[src/rtl/verificador_vitoria.sv]
`default_nettype none
// ============================================================================
// Module   : verificador_vitoria
// Purpose  : Sequential win/draw checker for one 3x3 board (micro board or
//            macro state board). On a start pulse it reads the 9 cells over a
//            synchronous-read RAM port. It then checks the 8 lines for the
//            latched player and registers a result code.
// Ports    : clock, reset          - rising-edge clock, async active-high reset
//            iniciar               - start pulse (accepted only when idle)
//            jogador, modo_macro,
//            tabuleiro             - player, RAM select, micro board index
//            rd_en, rd_sel_macro,
//            rd_addr, rd_data      - board RAM read port (data valid 1 cycle
//                                    after rd_en)
//            ocupado, pronto       - busy flag, one-cycle completion pulse
//            vitoria, empate,
//            resultado             - registered result (held until next check)
//            db_estado             - current state code
// Revision : 1.0 - initial release
// ============================================================================
module verificador_vitoria #(
  parameter int CELL_W = 2
) (
  input  logic              clock,
  input  logic              reset,
  input  logic              iniciar,
  input  logic              jogador,
  input  logic              modo_macro,
  input  logic [3:0]        tabuleiro,
  output logic              rd_en,
  output logic              rd_sel_macro,
  output logic [6:0]        rd_addr,
  input  logic [CELL_W-1:0] rd_data,
  output logic              ocupado,
  output logic              pronto,
  output logic              vitoria,
  output logic              empate,
  output logic [1:0]        resultado,
  output logic [2:0]        db_estado
);

  localparam logic [2:0] c_OCIOSO  = 3'd0;
  localparam logic [2:0] c_LEITURA = 3'd1;
  localparam logic [2:0] c_ESPERA  = 3'd2;
  localparam logic [2:0] c_AVALIA  = 3'd3;
  localparam logic [2:0] c_FIM     = 3'd4;

  localparam int c_CELLS_W = 9 * CELL_W;

  logic [2:0]           r_estado;
  logic [2:0]           w_prox;
  logic [3:0]           r_cont;
  logic [c_CELLS_W-1:0] r_celulas;
  logic                 r_jog;
  logic                 r_macro;
  logic [3:0]           r_tab;
  logic                 r_vitoria;
  logic                 r_empate;
  logic [1:0]           r_resultado;

  logic [6:0]           w_base;
  logic [CELL_W-1:0]    w_p;
  logic [1:0]           w_codigo;
  logic [8:0]           w_eq;
  logic [8:0]           w_ocup;
  logic                 w_vit;
  logic                 w_emp;

  // 9*tabuleiro as (t<<3)+t, truncated to 7 bits; macro board sits at 0.
  assign w_base = r_macro ? 7'd0 : ({r_tab, 3'b000} + {3'b000, r_tab});

  assign w_p      = r_jog ? CELL_W'(2) : CELL_W'(1);
  assign w_codigo = r_jog ? 2'b10 : 2'b01;

  // Cell 0 ends up in the lowest slot because cells are shifted in from the
  // top in address order.
  for (genvar i = 0; i < 9; i++) begin : g_cell
    logic [CELL_W-1:0] w_cell;
    assign w_cell  = r_celulas[i*CELL_W +: CELL_W];
    assign w_eq[i]   = (w_cell == w_p);
    assign w_ocup[i] = (w_cell != '0);
  end

  assign w_vit = (w_eq[0] & w_eq[1] & w_eq[2]) |
                 (w_eq[3] & w_eq[4] & w_eq[5]) |
                 (w_eq[6] & w_eq[7] & w_eq[8]) |
                 (w_eq[0] & w_eq[3] & w_eq[6]) |
                 (w_eq[1] & w_eq[4] & w_eq[7]) |
                 (w_eq[2] & w_eq[5] & w_eq[8]) |
                 (w_eq[0] & w_eq[4] & w_eq[8]) |
                 (w_eq[2] & w_eq[4] & w_eq[6]);
  assign w_emp = !w_vit && (&w_ocup);

  always_comb begin
    w_prox = c_OCIOSO;
    case (r_estado)
      c_OCIOSO:  w_prox = iniciar ? c_LEITURA : c_OCIOSO;
      c_LEITURA: w_prox = (r_cont == 4'd8) ? c_ESPERA : c_LEITURA;
      c_ESPERA:  w_prox = c_AVALIA;
      c_AVALIA:  w_prox = c_FIM;
      c_FIM:     w_prox = c_OCIOSO;
      default:   w_prox = c_OCIOSO;
    endcase
  end

  always_ff @(posedge clock or posedge reset) begin
    if (reset) begin
      r_estado    <= c_OCIOSO;
      r_cont      <= 4'd0;
      r_celulas   <= '0;
      r_jog       <= 1'b0;
      r_macro     <= 1'b0;
      r_tab       <= 4'd0;
      r_vitoria   <= 1'b0;
      r_empate    <= 1'b0;
      r_resultado <= 2'b00;
    end else begin
      r_estado <= w_prox;
      case (r_estado)
        c_OCIOSO: begin
          if (iniciar) begin
            r_jog     <= jogador;
            r_macro   <= modo_macro;
            r_tab     <= tabuleiro;
            r_cont    <= 4'd0;
            r_celulas <= '0;
          end
        end
        c_LEITURA: begin
          r_cont <= r_cont + 4'd1;
          // Data for the address issued last cycle arrives now; nothing is
          // in flight while the first address is out.
          if (r_cont != 4'd0) begin
            r_celulas <= {rd_data, r_celulas[c_CELLS_W-1:CELL_W]};
          end
        end
        c_ESPERA: begin
          r_celulas <= {rd_data, r_celulas[c_CELLS_W-1:CELL_W]};
        end
        c_AVALIA: begin
          r_vitoria   <= w_vit;
          r_empate    <= w_emp;
          r_resultado <= w_vit ? w_codigo : (w_emp ? 2'b11 : 2'b00);
        end
        default: ;
      endcase
    end
  end

  assign rd_en        = (r_estado == c_LEITURA);
  assign rd_sel_macro = rd_en & r_macro;
  assign rd_addr      = rd_en ? (w_base + {3'b000, r_cont}) : 7'd0;
  assign ocupado      = (r_estado != c_OCIOSO);
  assign pronto       = (r_estado == c_FIM);
  assign vitoria      = r_vitoria;
  assign empate       = r_empate;
  assign resultado    = r_resultado;
  assign db_estado    = r_estado;

endmodule
`default_nettype wire

[config.mk]
export PLATFORM = asap7
export DESIGN_NAME = verificador_vitoria
export DESIGN_NICKNAME = d
export VERILOG_FILES = /design/src/rtl/verificador_vitoria.sv
export SDC_FILE = /design/constraint.sdc
export NUM_CORES = 1
export LEC_CHECK = 0
export BUFFER_PORTS_ARGS = -buffer_cell BUFx4_ASAP7_75t_R
export CAP_MARGIN = 5
export CORE_MARGIN = 1
export CORE_UTILIZATION = 48
export CORNER = BC
export CTS_CLUSTER_DIAMETER = 10
export CTS_CLUSTER_SIZE = 30
export DETAILED_ROUTE_END_ITERATION = 10
export PLACE_DENSITY = 0.75
export SYNTH_ARGS = -nofsm -noshare
export SYNTH_HDL_FRONTEND = slang
export SYNTH_SLANG_ARGS = --single-unit
[constraint.sdc]
# times in ps, capacitances in fF
create_clock -name clock -period 360 [get_ports clock]
set_input_delay 54 -clock clock [delete_from_list [all_inputs] [get_ports clock]]
set_output_delay 54 -clock clock [all_outputs]
set_load 10 [all_outputs]
==> results of run 1 <==
==> registers in the layout (all words and copies together) (netlist names) <==
register   count
empate         1
r_cont         4
r_tab          4
db_estado      3
r_jog          1
resultado      2
r_macro        1
vitoria        1
r_celulas     18
==> synthesized netlist by cell type, drive strengths merged <==
master	number	area, µm²
OA21	15	1.53
AO32	3	0.350
TIEHI	1	0.0437
AND3	12	1.05
AOI21	4	0.467
AO222	1	0.175
XOR2	1	0.160
XNOR2	3	0.481
NOR2	2	0.175
OR2	7	0.612
OR3	34	3.03
AO22	4	0.525
OR5	2	0.233
AND2	10	0.933
AO21	8	0.700
AO221	3	0.467
AND4	1	0.117
OAI21	21	2.45
OA211	2	0.233
OA33	2	0.292
INV	35	1.59
DFFASRHQN	35	13.3
OR4	2	0.204
MAJ	2	0.262
NAND2	11	0.962
FA	2	0.408
BUF	13	1.24
AOI211	1	0.175
==> worst paths after layout <==
path	cells after the start	to	from
setup / recovery	10	rd_addr[6]	r_macro$_DFFE_PP0P_
hold / removal	2	r_tab[3]$_DFFE_PP0P_	tabuleiro[3]
setup reg to reg	7	resultado[1]$_DFFE_PP0P_	r_jog$_DFFE_PP0P_
hold reg to reg	1	r_celulas[13]$_DFFE_PP0P_	r_celulas[15]$_DFFE_PP0P_
max in group asynchronous	2	r_celulas[15]$_DFFE_PP0P_	reset
min in group asynchronous	2	resultado[1]$_DFFE_PP0P_	reset
==> per-stage QoR <==
stage	worst slack [ps]	instances
final	12.4	358
after global routing	2.17	358
after CTS	3.26	357
after detailed placement	48.9	349
after global placement	53.5	349
after floorplan	50.7	271
==> cell type report <==
class	count	area, µm²	share of cell area [%]
Clock buffer	7	0.773	2.02
Clock inverter	1	0.0729	0.191
Inverter	35	1.60	4.20
Multi-Input combinational cell	153	16.0	41.9
Sequential cell	35	13.3	34.7
Tap cell	60	1.75	4.58
Tie cell	35	1.53	4.01
Timing Repair Buffer	32	3.21	8.40
==> logic make-up after synthesis <==
kind of cell / synth area share, %
AND/OR/NAND/NOR: 22.8
AO/OA/AOI/OAI: 22.9
flip-flops: 41.3
buffers and inverters: 8.80
XOR/XNOR: 2.00
other: 0.136
adder cells (fa/ha/maj): 2.09
==> layer usage <==
layer / vias up / global-route usage (%) / wire length [µm]
M4: 25 / 2.50 / 53
M7: - / 0 / 0
M1: 895 / - / -
M5: 0 / 2.27 / 18
M3: 132 / 14.3 / 291
M2: 1279 / 17.7 / 234
M6: 0 / 0 / 0
==> worst reg2reg max path, stage delays in order (launching register included) <==
cell and delay [ps]:
DFFASRHQNx1_ASAP7_75t_R 72, INVx5_ASAP7_75t_R 17, OR3x1_ASAP7_75t_R 28, OA33x2_ASAP7_75t_R 27
AO32x1_ASAP7_75t_R 23, AND4x2_ASAP7_75t_R 17, NOR2x1_ASAP7_75t_R 12, AO221x2_ASAP7_75t_R 24
==> where the power goes <==
part | switching (mW) | internal (mW) | leakage, nW
Sequential | 0.0855 | 0.209 | 3.89
Combinational | 0.409 | 0.293 | 15.2
Clock | 0.0502 | 0.0514 | 0.647
Total | 0.544 | 0.553 | 19.7
==> what timing repair did <==
item	in CTS	in global routing
setup endpoints to repair	0	1
hold endpoints to repair	0	0
setup buffers	0	1
resized for setup	0	1
hold buffers	0	0
==> flow_summary.ini, run 1 <==
[timing]
tns_ps = 0
finalCritPeriodShare_pct = 96.6
fin_worst_hold_slack_ps = 32.5
slew_viol_final = 0
worst-slew-pin-transition_ps = 218
hold_viol_final = 0
clock_skew_ps = 3.24
setup_viol_count_final = 0
grt_setup_unrepaired = false
slew-limit-headroom_pct = 31.9
fin_crit_ps = 348
fmax_mhz = 2880

[power_and_ir_drop]
leakage_power_of_the_design_nw = 19.7
cellPowerDensity_nw_per_um2 = 28700
power_mw = 1.10
peak_ir_drop_on_the_vdd_network_uv = 7220

[final_layout]
layout.filler_cells = 346
area_delta_synth_final_pct = 18.9
final_design_area_no_fill_um2 = 38.2
layout.cells.most_common_list = DFFASRHQNx1_ASAP7_75t_R (35), TIEHIx1_ASAP7_75t_R (35), INVx1_ASAP7_75t_R (33), OR3x1_ASAP7_75t_R (32), BUFx4_ASAP7_75t_R (28)
antennaDiodeCount = 0
final_core_utilization_pct = 57.8
post_route_cells_drive_above_1_share_pct = 30.2
num-nets-final = 310

[die]
floorplan.core_area_um2 = 66.0
chipWidth_um = 10.2
io_pins = 29
starting_density_of_the_core_pct = 48.7
design.die.area_um2 = 104
rows = 30
floorplan.die.height_um = 10.2

[placed_design]
buffers_added_on_ports = 28
hpwl_um = 436
gpl.final_weighted_congestion = 0.573
dpl-instance-area_um2 = 37.3

[clock_network]
ctsRootBufferMaster = BUFx2_ASAP7_75t_R
clk_pin_slew_worst_paths_ps = 24
worst_skew_pair_latency_ps = 38
clock_sink_count = 35
count_of_h_tree_levels_built_during_cts = 2
cts_inserted_buffers = 5
clock_path_buffers = 2
tritoncts = built

[yosys]
synthesis.yosys.warnings = 1
post_synth_inst_count = 237
post_synth.cell_area_avg_um2 = 0.136
mappedNetlistArea_um2 = 32.1
register_bit_count_reported_by_yosys = 35
synth.lib_cells_used.distinct = 36
ys_seq_area_share_pct = 41.3

[global_routing]
grt_max_degree = 36
grtUsageTotal_pct = 7.47
grt_pass1_wl_um = 987
grt_overflow_total = 0
grt_pass1_vias = 2162

[critical_path]
crit_path_start_kind = register
critPathKind = reg -> out
crit_path_top_delay_cell = DFFASRHQNx1_ASAP7_75t_R
most_common_cell_type_on_the_critical_path = MAJx2_ASAP7_75t_R
worstPathCellList = INVx2 -> OR3x1 -> FAx1 -> INVx1 -> MAJx2 -> MAJx2 -> OR2x2 -> OA21x2 -> OA211x2 -> BUFx4
required_ps = 306
rrSetupSlack_ps = 129
critical_path.max_fanout = 5
worst_path_dominant_cell_family = adder cells
cp_endpoint_kind = output port
max_stage_delay_ps = 48
cp_num_buf_inv = 3
cp_data_arrival_time_ps = 294

[detailed_routing]
vias = 2331
drt-total-wl_um = 597
drt_first_iter_violations = 23
drc = 0
detail_route.vias_per_cell = 6.51
detail-route-antenna-nets = 0
firstDrtPassIters = 3
wl_per_cell_um = 1.67

[hold_path]
min_path_type = in -> reg

[run]
max_cap_viol_count = 0

[status]
outcome = finished clean
(Power assumes the default switching activity.)
==> run 2: changes to the inputs <==
- CAP_MARGIN: 5 -> default
- clock period: 360 -> 377 ps (I/O delays scaled with it)
==> flow_summary.ini, run 2 (synthesized netlist as in run 1, its figures left out) <==
[power_and_ir_drop]
cellPowerDensity_nw_per_um2 = 26900
switching_power_uw = 521
cell_internal_pwr_uw = 497
part_of_the_total_power_dissipated_in_the_clock_network_pct = 7.3
switching_share_pct = 51.2
leakage_power_of_the_design_nw = 19.2
pwr-share-seq_pct = 27.9
power_frac_comb_pct = 64.7
peak_ir_drop_on_the_vdd_network_uv = 8080

[final_layout]
num-nets-final = 308
antennaDiodeCount = 0
finish.cell_count_without_fillers = 356
layout.filler_cells = 351
layout.cells.most_common_list = DFFASRHQNx1_ASAP7_75t_R (35), TIEHIx1_ASAP7_75t_R (35), INVx1_ASAP7_75t_R (34), OR3x1_ASAP7_75t_R (32), BUFx4_ASAP7_75t_R (28)
reg_with_most_ffs = r_celulas
reg_top3 = r_celulas (18), r_cont (4), r_tab (4)
post_route_cells_drive_above_1_share_pct = 29.4
largest_register_ffs = 18
area_delta_synth_final_pct = 17.5

[timing]
slew-limit-headroom_pct = 32.6
finalCritPeriodShare_pct = 96.7
hold_viol_final = 0
setup_viol_count_final = 0
fin_crit_ps = 365
worst-slew-pin-transition_ps = 216
fmax_mhz = 2740
grt_setup_unrepaired = false
tns_ps = 0
slew_viol_final = 0
clock_skew_ps = 3.54

[die]
design.die.area_um2 = 104
chipWidth_um = 10.2
floorplan.die.height_um = 10.2
rows = 30
io_pins = 29
floorplan.core_area_um2 = 66.0
starting_density_of_the_core_pct = 48.7

[critical_path]
required_ps = 320
crit_path_start_kind = register
critical_path.max_fanout = 6
cp_endpoint_kind = output port
cp_data_arrival_time_ps = 308
critPathKind = reg -> out

[detailed_routing]
vias = 2333
amount_of_wire_on_m3_after_detailed_routing_um = 284
firstDrtPassIters = 4
drt_first_iter_violations = 46
maxUsedRoutingLayer = M5
route.layer.m2.wl_um = 223
detail_route.vias_per_cell = 6.55
wl_per_cell_um = 1.62
drc = 0
route.m4.wl_um = 53
drt-total-wl_um = 577
detail-route-antenna-nets = 0

[global_routing]
grt_pass1_wl_um = 960
grtUsageTotal_pct = 7.25
grt_max_degree = 36
grt_pass1_vias = 2098
grt_overflow_total = 0

[hold_path]
min_path_type = in -> reg

[clock_network]
cts_inserted_buffers = 5
postCtsSetupRepairBufs = 0
worst_skew_pair_latency_ps = 39
clock_path_buffers = 2
ctsHoldBuffers = 0
tritoncts = built
postCtsResizedCells = 0
clock_sink_count = 35
clk_pin_slew_worst_paths_ps = 27
ctsRootBufferMaster = BUFx2_ASAP7_75t_R
count_of_h_tree_levels_built_during_cts = 2

[placed_design]
gpl.final_weighted_congestion = 0.564
hpwl_um = 423
buffers_added_on_ports = 28
dp_cells = 348

[run]
max_cap_viol_count = 0

[status]
outcome = finished clean
run 2: changes by cell type in the layout (fill, tap and decap cells not counted), sizes merged:
cell	before	now
INV	36	38
BUF	39	35
run 2: per-stage QoR:
step                instance area [µm²]  setup slack [ps]  util, %  hold slack, ps  power, mW
floorplan                          33.6              65.1        -            40.1      0.859
global placement                   37.2              62.5     56.3            42.9      0.944
detailed placement                 37.2              59.3     56.3            43.1      0.947
CTS                                37.8              12.1     57.2            33.1       1.02
global route                       37.8              3.01     57.2            31.0       1.05
finish                             37.8              12.4     57.2            34.0       1.02
run 2: critical path, cell delays in order (launching register included):
cell,delay (ps)
DFFASRHQNx1_ASAP7_75t_R,63
OR3x1_ASAP7_75t_R,32
FAx1_ASAP7_75t_R,18
INVx1_ASAP7_75t_R,17
MAJx2_ASAP7_75t_R,25
MAJx2_ASAP7_75t_R,22
OR2x2_ASAP7_75t_R,23
OA21x2_ASAP7_75t_R,19
OA211x2_ASAP7_75t_R,21
BUFx4_ASAP7_75t_R,26
run 2: cell type report:
cell class,count,area (µm²),share of cell area (%)
Clock buffer,5,0.365,0.965
Clock inverter,3,0.233,0.618
Inverter,35,1.59,4.21
Multi-Input combinational cell,153,16.0,42.4
Sequential cell,35,13.3,35.1
Tap cell,60,1.75,4.63
Tie cell,35,1.53,4.05
Timing Repair Buffer,30,3.03,8.03
run 2: layer usage:
metal / vias to the layer above / track usage (%)
M7: - / 0
M2: 1304 / 17.6
M4: 22 / 2.54
M6: 0 / 0
M1: 890 / -
M3: 117 / 13.4
M5: 0 / 2.14
run 2: final timing paths:
check | from | to | slack, ps | cells past startpoint
worst max-delay path | r_tab[0]$_DFFE_PP0P_ | rd_addr[6] | 12 | 9
worst min-delay path | tabuleiro[3] | r_tab[3]$_DFFE_PP0P_ | 34 | 2
worst max register to register | r_jog$_DFFE_PP0P_ | resultado[0]$_DFFE_PP0P_ | 144 | 7
worst min register to register | r_celulas[15]$_DFFE_PP0P_ | r_celulas[13]$_DFFE_PP0P_ | 43 | 1
max in group asynchronous | reset | r_celulas[10]$_DFFE_PP0P_ | 268 | 2
min in group asynchronous | reset | empate$_DFFE_PP0P_ | 72 | 2
run 2: power by group through the flow:
stage / combinational (mW) / sequential, mW / clock (mW)
floorplan: 0.599 / 0.260 / 0
global placement: 0.656 / 0.287 / 0
detailed placement: 0.659 / 0.288 / 0
CTS: 0.660 / 0.284 / 0.0769
global route: 0.681 / 0.289 / 0.0804
finish: 0.659 / 0.284 / 0.0744
==> run 3: changes to the inputs <==
- CTS_BUF_LIST: default -> BUFx8_ASAP7_75t_R
==> flow_summary.ini, run 3 (synthesized netlist as in run 1, its figures left out) <==
[placed_design]
hpwl_um = 423
buffers_added_on_ports = 28
gpl.final_weighted_congestion = 0.564

[timing]
grt_setup_unrepaired = false
tns_ps = 0
worst-slew-pin-transition_ps = 216
clock_skew_ps = 2.30
hold_viol_final = 0
fin_crit_ps = 357
slew-limit-headroom_pct = 32.5
fin_worst_hold_slack_ps = 39.1
finalCritPeriodShare_pct = 94.8
fmax_mhz = 2800
setup_viol_count_final = 0
slew_viol_final = 0

[final_layout]
post_route_cells_drive_above_1_share_pct = 29.4
ff_latch_area_um2 = 13.3
area_delta_synth_final_pct = 19.1
layout.filler_cells = 346
largest_register_ffs = 18
reg_top3 = r_celulas (18), r_cont (4), r_tab (4)
multi_input_area_um2 = 16.0
layout.cells.most_common_list = DFFASRHQNx1_ASAP7_75t_R (35), TIEHIx1_ASAP7_75t_R (35), INVx1_ASAP7_75t_R (34), OR3x1_ASAP7_75t_R (32), BUFx4_ASAP7_75t_R (28)
antennaDiodeCount = 0
reg_with_most_ffs = r_celulas
num-nets-final = 308

[die]
rows = 30
chipWidth_um = 10.2
design.die.area_um2 = 104
io_pins = 29
floorplan.core_area_um2 = 66.0
floorplan.die.height_um = 10.2
starting_density_of_the_core_pct = 48.7

[critical_path]
critPathKind = reg -> out
worstPathCellList = OR3x1 -> FAx1 -> INVx1 -> MAJx2 -> MAJx2 -> OR2x2 -> OA21x2 -> OA211x2 -> BUFx4
rrSetupSlack_ps = 147
worstRegToRegCells = 7
capture_point_of_the_critical_path = rd_addr[6]
max_stage_delay_ps = 60
most_common_cell_type_on_the_critical_path = MAJx2_ASAP7_75t_R
required_ps = 320
cp-startpoint = r_tab[0]$_DFFE_PP0P_
critical_path.max_fanout = 6
crit_path_top_delay_cell = DFFASRHQNx1_ASAP7_75t_R
critical_path.reg2reg.endpoint = resultado[0]$_DFFE_PP0P_
cp_endpoint_kind = output port
cp_data_arrival_time_ps = 301
crit-reg2reg-launch = r_jog$_DFFE_PP0P_
crit_path_start_kind = register

[clock_network]
cts_inserted_buffers = 5
tritoncts = built
postCtsSetupRepairBufs = 0
clock_sink_count = 35
clk_pin_slew_worst_paths_ps = 12
clock_path_buffers = 2
ctsRootBufferMaster = BUFx8_ASAP7_75t_R
worst_skew_pair_latency_ps = 37
count_of_h_tree_levels_built_during_cts = 2
postCtsResizedCells = 0
ctsHoldBuffers = 0

[global_routing]
grt_max_degree = 36
grt_pass1_wl_um = 965
grt_pass1_vias = 2114
grt_overflow_total = 0
grtUsageTotal_pct = 7.34

[hold_path]
min_path_type = in -> reg
worst_hold_path.num_cells = 2

[status]
outcome = finished clean

[run]
max_cap_viol_count = 0

[detailed_routing]
vias = 2332
amount_of_wire_on_m3_after_detailed_routing_um = 286
drc = 0
route.m4.wl_um = 56
route.layer.m2.wl_um = 221
wl_per_cell_um = 1.63
drt_first_iter_violations = 43
firstDrtPassIters = 4
drt-total-wl_um = 582
detail-route-antenna-nets = 0
detail_route.vias_per_cell = 6.55

[power_and_ir_drop]
leakage_power_of_the_design_nw = 19.8
cellPowerDensity_nw_per_um2 = 27800
peak_ir_drop_on_the_vdd_network_uv = 8090
[run 3: routing by layer]
metal  vias up  part of all wire (%)  track usage, %
M7           -                     0               0
M6           0                     0               0
M5           0                   2.9            2.52
M4          22                   9.6            2.66
M3         125                    49            13.5
M2        1295                    38            17.5
M1         890                     -               -
[run 3: layout make-up]
| type | count | area share (%) |
|---|---|---|
| clock buffer | 5 | 2.29 |
| clock inverter | 3 | 0.610 |
| inverter | 35 | 4.15 |
| multi-input combinational | 153 | 41.8 |
| sequential | 35 | 34.7 |
| tap | 60 | 4.57 |
| tie | 35 | 4.00 |
| timing repair buffer | 30 | 7.92 |
[run 3: worst min-delay path by stage]
| stage | from | endpoint |
|---|---|---|
| 2_1_floorplan | r_celulas[11]$_DFFE_PP0P_ | r_celulas[9]$_DFFE_PP0P_ |
| 3_3_place_gp | r_celulas[16]$_DFFE_PP0P_ | r_celulas[14]$_DFFE_PP0P_ |
| 3_5_place_dp | r_celulas[16]$_DFFE_PP0P_ | r_celulas[14]$_DFFE_PP0P_ |
| 4_1_cts | tabuleiro[3] | r_tab[3]$_DFFE_PP0P_ |
| 5_1_grt | tabuleiro[3] | r_tab[3]$_DFFE_PP0P_ |
| 6_report | tabuleiro[3] | r_tab[3]$_DFFE_PP0P_ |
[run 3: power by group]
group	switching, mW	leakage (nW)	internal (mW)
sequential	0.0850	3.89	0.201
combinational	0.384	15.0	0.275
clock	0.0543	0.924	0.0643
total	0.523	19.8	0.540
[run 3: metrics by stage]
| stage | instance area, µm² | power (mW) | cells | worst slack, ps | util [%] |
|---|---|---|---|---|---|
| finish | 38.3 | 1.06 | 356 | 19.6 | 57.9 |
| global route | 38.3 | 1.10 | 356 | 11.6 | 57.9 |
| CTS | 38.3 | 1.07 | 356 | 19.3 | 57.9 |
| detailed placement | 37.2 | 0.947 | 348 | 59.3 | 56.3 |
| global placement | 37.2 | 0.944 | 348 | 62.5 | 56.3 |
| floorplan | 33.6 | 0.859 | 271 | 65.1 | - |
[run 3: worst max-delay path, delay by kind of cell (launching register included)]
| family | cells | cell delay [ps] |
|---|---|---|
| adders and majority gates | 3 | 65 |
| buffers and inverters | 2 | 43 |
| DFF | 1 | 60 |
| and+or+nand+nor | 2 | 55 |
| AOI/OAI and AO/OA | 2 | 40 |
